### src/rtl/seq_sched_pkg.sv
// Shared types and the round-robin pick function for the run-of-ones
// detector scheduler.
package seq_sched_pkg;

  typedef enum logic [2:0] {
    IDLE  = 3'd0,
    GRANT = 3'd1,
    SHIFT = 3'd2,
    DRAIN = 3'd3,
    DONE  = 3'd4
  } sched_state_t;

  // Widest requester count the pick function handles.
  localparam int unsigned MAX_REQ = 8;

  // First valid index strictly after ptr, wrapping modulo n.
  // Returns 0 when nothing is valid; callers only use it when |valid.
  function automatic logic [2:0] rr_pick(input logic [MAX_REQ-1:0] valid,
                                         input logic [2:0]         ptr,
                                         input int unsigned        n);
    logic [2:0] win;
    logic       found;
    logic [2:0] idx;
    win   = 3'd0;
    found = 1'b0;
    for (int unsigned i = 1; i <= MAX_REQ; i++) begin
      if (i <= n) begin
        idx = 3'((32'(ptr) + i) % n);
        if (!found && valid[idx]) begin
          win   = idx;
          found = 1'b1;
        end
      end
    end
    return win;
  endfunction

endpackage

### src/rtl/run_detect.sv
// Registered Moore detector for runs of PAT_W consecutive ones.
// Runs do not overlap: a 1 after a match starts a fresh run.
module run_detect #(
  parameter int unsigned PAT_W = 4
) (
  input  logic clk,
  input  logic reset_n,
  input  logic clr,
  input  logic din,
  output logic match
);

  localparam int unsigned CW = $clog2(PAT_W + 1);

  logic [CW-1:0] run_cnt;

  // Run counter: cleared on clr or a 0, restarts at 1 after a full run.
  always_ff @(posedge clk or negedge reset_n) begin
    if (!reset_n) begin
      run_cnt <= '0;
    end else if (clr || !din) begin
      run_cnt <= '0;
    end else if (run_cnt == CW'(PAT_W)) begin
      run_cnt <= CW'(1);
    end else begin
      run_cnt <= run_cnt + CW'(1);
    end
  end

  assign match = (run_cnt == CW'(PAT_W));

endmodule

### src/rtl/seq_detect_sched.sv
// Round-robin scheduler sharing one run-of-ones detector among N_REQ
// requesters. A granted frame is shifted LSB-first through the detector and
// the hit count comes back tagged with the requester index.
//
// Handshake: a requester raises req_valid[i] with its frame on its req_data
// slice and holds both until it sees req_ready[i]. req_ready[i] is a
// one-cycle strobe during which the frame is captured; the requester may
// drop or refresh valid/data after that cycle. Dropping valid before the
// grant simply withdraws the request. done_valid is a one-cycle strobe with
// done_id/done_hits stable in that cycle; there is no backpressure on it.
module seq_detect_sched
  import seq_sched_pkg::*;
#(
  parameter int unsigned N_REQ     = 4,
  parameter int unsigned FRAME_LEN = 8,
  parameter int unsigned PAT_W     = 4,
  parameter int unsigned ID_W      = $clog2(N_REQ),
  parameter int unsigned HIT_W     = $clog2(FRAME_LEN + 1)
) (
  input  logic                       clk,
  input  logic                       reset_n,
  input  logic [N_REQ-1:0]           req_valid,
  input  logic [N_REQ*FRAME_LEN-1:0] req_data,
  output logic [N_REQ-1:0]           req_ready,
  output logic                       done_valid,
  output logic [ID_W-1:0]            done_id,
  output logic [HIT_W-1:0]           done_hits,
  output logic                       busy,
  output sched_state_t               dbg_state
);

  localparam int unsigned CNT_W = $clog2(FRAME_LEN + 1);
  localparam logic [CNT_W-1:0] LAST_BIT = CNT_W'(FRAME_LEN - 1);

  sched_state_t           state;
  logic [ID_W-1:0]        rr_ptr;
  logic [ID_W-1:0]        winner;
  logic [ID_W-1:0]        pick;
  logic [FRAME_LEN-1:0]   shreg;
  logic [FRAME_LEN-1:0]   win_data;
  logic [CNT_W-1:0]       bit_cnt;
  logic [HIT_W-1:0]       hit_cnt;
  logic                   det_clr;
  logic                   det_din;
  logic                   det_match;

  assign pick = ID_W'(rr_pick(MAX_REQ'(req_valid), 3'(rr_ptr), N_REQ));

  // Select the latched winner's frame slice for capture in GRANT.
  always_comb begin
    win_data = '0;
    for (int i = 0; i < int'(N_REQ); i++) begin
      if (winner == ID_W'(i)) begin
        win_data = req_data[i*FRAME_LEN +: FRAME_LEN];
      end
    end
  end

  // Only SHIFT feeds real bits; every other state presents 0 so the run
  // counter never sees stale data.
  assign det_clr = (state == GRANT);
  assign det_din = (state == SHIFT) && shreg[0];

  run_detect #(
    .PAT_W (PAT_W)
  ) u_run_detect (
    .clk     (clk),
    .reset_n (reset_n),
    .clr     (det_clr),
    .din     (det_din),
    .match   (det_match)
  );

  // Scheduler FSM with registered strobes and result.
  always_ff @(posedge clk or negedge reset_n) begin
    if (!reset_n) begin
      state      <= IDLE;
      rr_ptr     <= ID_W'(N_REQ - 1);
      winner     <= '0;
      shreg      <= '0;
      bit_cnt    <= '0;
      hit_cnt    <= '0;
      req_ready  <= '0;
      done_valid <= 1'b0;
      done_id    <= '0;
      done_hits  <= '0;
      busy       <= 1'b0;
    end else begin
      req_ready  <= '0;
      done_valid <= 1'b0;
      case (state)
        IDLE: begin
          if (|req_valid) begin
            winner    <= pick;
            req_ready <= N_REQ'(1) << pick;
            busy      <= 1'b1;
            state     <= GRANT;
          end
        end
        GRANT: begin
          shreg   <= win_data;
          rr_ptr  <= winner;
          hit_cnt <= '0;
          bit_cnt <= '0;
          state   <= SHIFT;
        end
        SHIFT: begin
          shreg <= {1'b0, shreg[FRAME_LEN-1:1]};
          if (det_match) hit_cnt <= hit_cnt + HIT_W'(1);
          if (bit_cnt == LAST_BIT) begin
            state <= DRAIN;
          end else begin
            bit_cnt <= bit_cnt + CNT_W'(1);
          end
        end
        DRAIN: begin
          // The last bit's match only becomes visible in this cycle.
          hit_cnt    <= hit_cnt + HIT_W'(det_match);
          done_hits  <= hit_cnt + HIT_W'(det_match);
          done_id    <= winner;
          done_valid <= 1'b1;
          state      <= DONE;
        end
        DONE: begin
          if (|req_valid) begin
            winner    <= pick;
            req_ready <= N_REQ'(1) << pick;
            state     <= GRANT;
          end else begin
            busy  <= 1'b0;
            state <= IDLE;
          end
        end
        default: begin
          busy  <= 1'b0;
          state <= IDLE;
        end
      endcase
    end
  end

  assign dbg_state = state;

endmodule

### config.mk
export PLATFORM = asap7
export DESIGN_NAME = seq_detect_sched
export DESIGN_NICKNAME = d
export VERILOG_FILES = /design/src/rtl/seq_sched_pkg.sv /design/src/rtl/run_detect.sv /design/src/rtl/seq_detect_sched.sv
export SDC_FILE = /design/constraint.sdc
export NUM_CORES = 1
export LEC_CHECK = 0
export ABC_AREA = 1
export BUFFER_PORTS_ARGS = -buffer_cell BUFx2_ASAP7_75t_R
export CORE_MARGIN = 1.5
export CORE_UTILIZATION = 49
export CORNER = TC
export DETAILED_ROUTE_END_ITERATION = 8
export PLACE_DENSITY_LB_ADDON = 0.3
export SETUP_SLACK_MARGIN = 10.0
export SYNTH_ARGS = -nofsm -noshare
export SYNTH_HDL_FRONTEND = slang
export SYNTH_SLANG_ARGS = --single-unit
### constraint.sdc
# times in ps, capacitances in fF
create_clock -name clk -period 365 [get_ports clk]
set_input_delay 54.75 -clock clk [delete_from_list [all_inputs] [get_ports clk]]
set_output_delay 54.75 -clock clk [all_outputs]
set_load 5 [all_outputs]
==> impl_metrics.yaml, run 1 <==
cts:
  cts_sinks: 38
  clk_pin_slew_worst_paths_ps: 35
  cts_tree: "done"
  cts-root-buf: "BUFx2"
  ctsResizeCount: 0
  clk_path_buf_depth: 2
  numCtsBuffers: 5
  htree_num_levels: 2
  holdBufCountCts: 0
  postCtsSetupBuffers: 0
  clkLatencyLatePin_ps: 54
synth:
  synth_area_leader_cell: "DFFASRHQNx1"
  ys_top_cells_by_area: "DFFASRHQNx1, OAI21x1, NOR2x1"
  ys_types: 34
  yosys_warnings: 1
  synth_compound_area_frac: 0.2858
  synthXorXnorAreaFrac: 0.01777
  synth_top_area_frac: 0.3901
  yosys.area_share.simple: 0.2227
  synth.most_common_cell: "DFFASRHQNx1"
  synth.avg_cell_area_sq_um: 0.1363
  syn-cell-area_sq_um: 36.93
  yosysSeqAreaShare: 0.3901
  synthCells: 271
  netlist_top_cells_count: "DFFASRHQNx1, INVx1, NOR2x1"
  synth_comb_area_leader: "compound AO/OA/AOI/OAI gates"
  async_reset_ff_frac: 1.000
  synth_seq_cells: 38
  synthFlopType: "DFFASRHQNx1"
  synth_fa_ha_area_frac: 0.003553
critical_path:
  path_class: "reg -> reg"
  required_ps: 399
  crit_arrival_ps: 338
  crit_fanout: 17
  reg2reg_depth: 10
  crit_family: "buffers and inverters"
  crit_cells: 10
  startpoint_type: "register"
  slowest_stage: "DFFASRHQNx1"
  crit_buf_inv: 3
  cpMostUsedCell: "OAI21x1"
  slowest_delay_ps: 61
  cp_cell_sequence: "BUFx3, INVx5, NAND2x2, AOI21x1, NOR2x2, INVx1, OAI21x1, NOR2x1, OAI21x1, NAND2x1"
  cp-end-kind: "register"
routing:
  drtAntennaViolNets: 0
  dr_wl_m3_um: 335
  vias_per_cell: 6.096
  first_iter_violations: 65
  m4_length_um: 37
  wl_per_cell_um: 1.559
  drc: 0
  vias: 2597
  wl_m2_um: 233
  drt_wl_total_um: 664
  drtPass1Iterations: 2
global_routing:
  grt_pass1_wl_mm: 1.125
  first_global_vias: 2559
  grtUsageTotal: 0.06148
  grt-ovfl-total: 0
  grt_max_degree: 39
final_layout:
  area_delta_synth_final_pct: 20.02
  antennaDiodeCount: 0
  drive_gt1_frac: 0.3077
  final_nets: 401
  final_util: 0.6129
  finalNonFillerCells: 426
pwr:
  power_leakage_nw: 28.51
  pwr_density_cell_nw_per_um2: 19300
  peakVddDrop_mv: 4.567
placement:
  portBuffers: 52
  placedCellCount: 418
  hpwlAfterDp_um: 555.6
  place.gp.congestion: 0.5501
sta:
  worst_pin_slew_ps: 169.4
  timing.fmax_mhz: 3283
  finalCritPeriodShare: 0.8346
  fin_skew_ps: 6.760
  finalSetupViolations: 0
  fin_crit_ps: 304.6
  tns_ps: 0
  drv_slew: 0
  grt_setup_unrepaired: "no"
  max_slew_margin: 0.4706
  hold_violations: 0
floorplanning:
  die_w_um: 11.68
  fp.coreArea_sq_um: 72.32
  ios: 53
  rows: 31
  start_util: 0.5107
  die_height_um: 11.68
  die_area_sq_um: 136.4
job:
  maxCapViolCount: 0
hold_path:
  hp-class: "in -> async"
status:
  outcome: "finished, final reports clean"
layout make-up:
type | count | area [sq um]
multi-input cells | 182 | 19.57
repair buffers | 54 | 3.966
fillers | 400 | 27.99
tie cells | 38 | 1.662
clock buffers | 7 | 0.7436
clock inverters | 1 | 0.08748
flip-flops and latches | 38 | 14.41
well taps | 62 | 1.808
inverters | 44 | 2.085
layout by cell type, fill, tap and decap left out:
| cell | instances |
|---|---|
| OAI22x1 | 1 |
| XOR2x2 | 1 |
| AO22x1 | 13 |
| AOI22x1 | 8 |
| AND2x2 | 12 |
| OA21x2 | 13 |
| BUFx2 | 57 |
| NOR2x1 | 31 |
| NAND2x2 | 5 |
| NAND3x1 | 2 |
| AOI21x1 | 9 |
| INVx1 | 37 |
| INVx4 | 1 |
| OR4x1 | 2 |
| OR3x1 | 5 |
| MAJx2 | 1 |
| XNOR2x2 | 2 |
| AOI211x1 | 1 |
| AND3x1 | 5 |
| OA211x2 | 2 |
| BUFx3 | 2 |
| AND3x2 | 1 |
| AND4x1 | 1 |
| OAI21x1 | 26 |
| NAND2x1 | 16 |
| INVx3 | 1 |
| NOR2x2 | 5 |
| OA22x2 | 1 |
| INVx5 | 1 |
| TIEHIx1 | 38 |
| DFFASRHQNx1 | 38 |
| BUFx10 | 1 |
| BUFx8 | 1 |
| INVx2 | 5 |
| AO21x1 | 18 |
| XOR2x1 | 1 |
registers in the layout, summed over array words and instances, names as in the netlist:
signal / count
bit_cnt: 4
shreg: 8
winner: 2
busy: 1
done_hits: 4
req_ready: 4
done_id: 2
done_valid: 1
u_run_detect.run_cnt: 3
dbg_state: 3
hit_cnt: 4
rr_ptr: 2
worst register-to-register path, delay by kind of cell, from the launching register on:
kind / cells / stage delay, ps
compound gates: 3 / 54
simple gates: 4 / 74
flops: 1 / 61
buf+inv: 3 / 97
report_power, final:
group | internal [W] | switching, W
logic | 0.000214 | 0.000335
registers | 0.000184 | 0.0000455
clock network | 0.0000359 | 0.0000409
worst paths after layout:
kind                         startpoint          to  slack [ps]
hold reg to reg              bit_cnt[3]  bit_cnt[3]          52
setup / recovery              rr_ptr[0]   winner[0]          60
setup reg to reg              rr_ptr[0]   winner[0]          60
min in group clk           req_data[16]    shreg[0]          36
max in group asynchronous       reset_n   rr_ptr[1]         267
hold / removal                  reset_n    shreg[4]          25
per-stage QoR:
step / hold slack, ps / power, W / instance area [sq um] / setup WS, ps
2_1_floorplan: 28.08 / 0.0007239 / 38.55 / 103.6
3_3_place_gp: 54.48 / 0.0007801 / 43.49 / 75.87
3_5_place_dp: 55.00 / 0.0007854 / 43.49 / 69.05
4_1_cts: 28.81 / 0.0008595 / 44.32 / 63.33
5_1_grt: 26.15 / 0.0008936 / 44.32 / 45.38
6_report: 24.64 / 0.0008554 / 44.32 / 60.37
metal layers:
layer	GRT usage	share of wire	vias to the layer above
M6	0	0	0
M2	0.1252	0.35	1393
M1	-	-	1043
M7	0	0	-
M3	0.1263	0.50	114
M4	0.01734	0.056	47
M5	0.03123	0.086	0
kinds of logic (layout without fill, tap and decap cells):
kind of cell,Yosys count,count (layout)
AO/OA/AOI/OAI,92,92
AND/OR/NAND/NOR,85,85
buffers and inverters,50,106
flip-flops,38,38
XOR/XNOR,4,4
adder cells (fa/ha/maj),1,1
other,1,38
Power figures use the tool's default switching activity.
==> inputs of run 2 (changes only) <==
==> constraint.sdc (replaced) <==
# times in ps, capacitances in fF
create_clock -name clk -period 250 [get_ports clk]
set_input_delay 37.5 -clock clk [delete_from_list [all_inputs] [get_ports clk]]
set_output_delay 37.5 -clock clk [all_outputs]
set_load 5 [all_outputs]
==> impl_metrics.yaml, run 2 (same netlist as run 1, synthesis figures left out) <==
cts:
  cts_tree: "done"
  clk_path_buf_depth: 2
  clkLatencyLatePin_ps: 52
  clk_pin_slew_worst_paths_ps: 34
  cts-root-buf: "BUFx2"
  numCtsBuffers: 5
  cts_sinks: 38
  htree_num_levels: 2
final_layout:
  final_cell_area_sq_um: 48.17
  finalNonFillerCells: 464
  regMostFlops: "shreg"
  final_cell_mix: "BUFx2, DFFASRHQNx1, TIEHIx1, BUFx3, INVx1"
  final_common_cell: "BUFx2"
  area_delta_synth_final_pct: 30.44
  largest_register_ffs: 8
  fillers: 401
  antennaDiodeCount: 0
  final_nets: 439
  drive_gt1_frac: 0.3930
placement:
  portBuffers: 52
  dpl-instance-area_sq_um: 46.32
  hpwlAfterDp_um: 567.9
  placedCellCount: 447
  place.gp.congestion: 0.5130
routing:
  wl_m2_um: 260
  drt_wl_total_um: 693
  vias: 2764
  first_iter_violations: 118
  wl_per_cell_um: 1.494
  drtAntennaViolNets: 0
  drc: 0
  drtPass1Iterations: 3
  m4_length_um: 70
  vias_per_cell: 5.957
  dr_wl_m3_um: 335
global_routing:
  grt_pass1_wl_mm: 1.199
  busiest_layer: "M2"
  grt_max_degree: 25
  grtUsagem4: 0.02468
  use_m2: 0.1421
  grtUsageTotal: 0.06574
  grt-ovfl-total: 0
  use_m3: 0.1304
  first_global_vias: 2634
critical_path:
  slowest_delay_ps: 75
  crit_arrival_ps: 305
  required_ps: 285
  path_class: "reg -> reg"
  slowest_stage: "DFFASRHQNx1"
  crit_buf_inv: 3
  cp-end-kind: "register"
  crit_fanout: 6
  startpoint_type: "register"
  crit_family: "flip-flops"
  cp_cell_sequence: "BUFx6f, INVx5, NAND2x1, AOI21x1, NOR2x2, INVx2, OAI21x1, NOR2x1, OAI21x1, NAND2x1"
sta:
  fin_crit_ps: 270.0
  finalCritPeriodShare: 1.080
  hold_violations: 0
  grt_setup_unrepaired: "yes"
  fin_skew_ps: 4.640
  tns_ps: -107.8
  finalSetupViolations: 6
  hold_slack_ps: 11.00
  timing.fmax_mhz: 3704
  fin_ws_ps: -20.01
  drv_slew: 0
  worst_pin_slew_ps: 114.4
  max_slew_margin: 0.6425
floorplanning:
  rows: 31
  ios: 53
  start_util: 0.5107
  die_w_um: 11.68
  die_area_sq_um: 136.4
  fp.coreArea_sq_um: 72.32
  die_height_um: 11.68
status:
  outcome: "finished, violations left"
  violations: "setup timing"
job:
  maxCapViolCount: 0
hold_path:
  hp-class: "in -> async"
pwr:
  power_leakage_nw: 33.99
  pwr_density_cell_nw_per_um2: 28630
  peakVddDrop_mv: 7.337
-- run 2: through the flow --
step	utilization	total power, W	setup WS (ps)
2_1_floorplan	-	0.001065	-3.617
3_3_place_gp	0.6405	0.001225	-11.86
4_1_cts	0.6554	0.001338	-17.38
3_5_place_dp	0.6405	0.001235	-18.98
5_1_grt	0.6661	0.001442	-33.68
6_report	0.6661	0.001379	-20.01
-- run 2: final cells by class --
type	count	area, sq um	area share
tie cells	38	1.662	0.03450
multi-input cells	182	19.97	0.4146
inverters	44	2.172	0.04510
clock inverters	1	0.07290	0.001513
well taps	62	1.808	0.03753
clock buffers	7	0.5103	0.01059
flip-flops and latches	38	14.41	0.2990
repair buffers	92	7.567	0.1571
-- run 2: path summary, 6_finish.rpt --
check                        startpoint                 endpoint  slack, ps  cells after the start
min in group clk           req_data[14]                 shreg[6]         21                      4
max                           rr_ptr[0]                winner[0]        -20                     10
min                             reset_n  u_run_detect.run_cnt[2]         11                      2
max reg2reg                   rr_ptr[0]                winner[0]        -20                     10
min reg2reg                  bit_cnt[3]               bit_cnt[3]         52                      1
max in group asynchronous       reset_n             req_ready[0]        162                      3
-- run 2: routing by layer --
layer,up-vias,share of wire
M1,1119,-
M2,1485,0.38
M3,139,0.48
M4,21,0.10
M5,0,0.038
M6,0,0
M7,-,0
-- run 2: power breakdown --
group          total (W)  switching (W)  internal, W
combinational   0.000957       0.000529     0.000428
sequential      0.000335      0.0000658     0.000269
clock          0.0000868      0.0000569    0.0000298
total            0.00138       0.000652     0.000728
-- run 2: timing repair --
| item | in CTS | in global routing |
|---|---|---|
| hold buffers | 1 | 0 |
| pin swaps | 8 | 2 |
| setup endpoints to repair | 20 | 22 |
| gates cloned | 1 | 0 |
| resized for setup | 5 | 7 |
| setup buffers | 2 | 5 |
| endpoints found under the hold margin | 21 | 0 |
==> inputs of run 3 (changes only) <==
--- a/config.mk
+++ b/config.mk
@@ -11,6 +11,7 @@
 export CORE_UTILIZATION = 49
 export CORNER = TC
 export DETAILED_ROUTE_END_ITERATION = 8
+export GPL_TIMING_DRIVEN = 0
 export PLACE_DENSITY_LB_ADDON = 0.3
 export SETUP_SLACK_MARGIN = 10.0
 export SYNTH_ARGS = -nofsm -noshare
==> impl_metrics.yaml, run 3 (same netlist as run 1, synthesis figures left out) <==
cts:
  clk_path_buf_depth: 2
  htree_num_levels: 2
  clkLatencyLatePin_ps: 53
  holdBufCountCts: 0
  numCtsBuffers: 5
  cts_tree: "done"
  clk_pin_slew_worst_paths_ps: 35
  cts-root-buf: "BUFx2"
  cts_sinks: 38
status:
  outcome: "finished, violations left"
  violations: "setup timing"
routing:
  drc: 0
  m4_length_um: 77
  vias_per_cell: 5.863
  drtAntennaViolNets: 0
  first_iter_violations: 76
  dr_wl_m3_um: 311
  wl_per_cell_um: 1.492
  drt_wl_total_um: 673
  vias: 2644
  wl_m2_um: 252
  drtPass1Iterations: 3
floorplanning:
  rows: 31
  start_util: 0.5107
  ios: 53
  fp.coreArea_sq_um: 72.32
  die_area_sq_um: 136.4
  die_height_um: 11.68
  die_w_um: 11.68
global_routing:
  grtUsageTotal: 0.06090
  first_global_vias: 2523
  grt-ovfl-total: 0
  grt_pass1_wl_mm: 1.109
  grt_max_degree: 39
sta:
  finalSetupViolations: 6
  max_slew_margin: 0.4764
  finalCritPeriodShare: 1.086
  hold_violations: 0
  fin_skew_ps: 4.600
  hold_slack_ps: 7.004
  timing.fmax_mhz: 3685
  fin_ws_ps: -21.40
  fin_crit_ps: 271.4
  worst_pin_slew_ps: 167.5
  grt_setup_unrepaired: "yes"
  drv_slew: 0
job:
  maxCapViolCount: 0
critical_path:
  cp-end-kind: "register"
  required_ps: 285
  crit_fanout: 8
  crit_arrival_ps: 306
  startpoint_type: "register"
  path_class: "reg -> reg"
  rrSetupSlack_ps: -21
final_layout:
  drive_gt1_frac: 0.3753
  antennaDiodeCount: 0
  regMostFlops: "shreg"
  fillers: 373
  final_common_cell: "BUFx2"
  finalNonFillerCells: 451
  area_delta_synth_final_pct: 28.46
  final_nets: 427
  largest_register_ffs: 8
  final_cell_mix: "BUFx2, DFFASRHQNx1, TIEHIx1, INVx1, NOR2x1"
placement:
  hpwlAfterDp_um: 534.9
  placedCellCount: 422
  place.gp.congestion: 0.5189
  portBuffers: 52
pwr:
  power_leakage_nw: 33.47
  total_power_w: 0.001357
  peakVddDrop_mv: 7.114
  pwr_density_cell_nw_per_um2: 28610
hold_path:
  hp-class: "in -> async"
## run 3: per-layer routing
| metal | part of all wire | GRT usage | up-vias |
|---|---|---|---|
| M5 | 0.046 | 0.02486 | 0 |
| M7 | 0 | 0 | - |
| M2 | 0.37 | 0.1303 | 1390 |
| M3 | 0.46 | 0.1182 | 137 |
| M4 | 0.11 | 0.02527 | 22 |
| M6 | 0 | 0 | 0 |
| M1 | - | - | 1095 |
## run 3: per-stage QoR
step	instance area, sq um	setup slack [ps]	TNS [ps]	utilization
6_report	47.44	-21.40	-106.5	0.6560
5_1_grt	47.44	-32.69	-171.8	0.6560
4_1_cts	46.71	-19.54	-100.0	0.6460
3_5_place_dp	44.32	-24.05	-222.3	0.6129
3_3_place_gp	44.32	-18.39	-181.9	0.6129
2_1_floorplan	38.72	-3.617	-15.25	-
## run 3: area by class of cell
cell class,count,area [sq um],share of cell area
Buffer,6,1.006,0.02120
Clock buffer,6,0.4374,0.009219
Clock inverter,1,0.08748,0.001844
Inverter,44,2.216,0.04671
Multi-Input combinational cell,183,20.08,0.4232
Sequential cell,38,14.41,0.3036
Tap cell,62,1.808,0.03811
Tie cell,38,1.662,0.03503
Timing Repair Buffer,73,5.745,0.1211
## run 3: path summary, 6_finish.rpt
check | endpoint | from | depth (start not counted)
worst min register to register | bit_cnt[3] | bit_cnt[3] | 1
worst max register to register | winner[0] | rr_ptr[0] | 10
worst min-delay path | u_run_detect.run_cnt[0] | reset_n | 1
max in group asynchronous | rr_ptr[1] | reset_n | 1
min in group clk | shreg[6] | req_data[14] | 4
worst max-delay path | winner[0] | rr_ptr[0] | 10
## run 3: what timing repair did
item                       4_1_cts  5_1_grt
setup endpoints to repair       25       21
gates resized for setup         10        9
setup buffers                   16        4
pin swaps                        9        9
gates cloned                     1        1
## run 3: critical path, stage by stage (launching register included)
cell and delay, ps:
DFFASRHQNx1 64, BUFx12 31, BUFx12f 21, NOR2x2 14
NOR2x2 19, NOR2x2 17, NOR2x2 18, OAI21x1 15
NOR2x1 17, OAI21x1 17, NAND2x1 16
## run 3: power breakdown
| group | total, W | switching (W) | internal, W |
|---|---|---|---|
| Clock | 0.0000839 | 0.0000576 | 0.0000263 |
| Sequential | 0.000331 | 0.0000615 | 0.000269 |
| Combinational | 0.000943 | 0.000529 | 0.000413 |
| Total | 0.00136 | 0.000648 | 0.000709 |
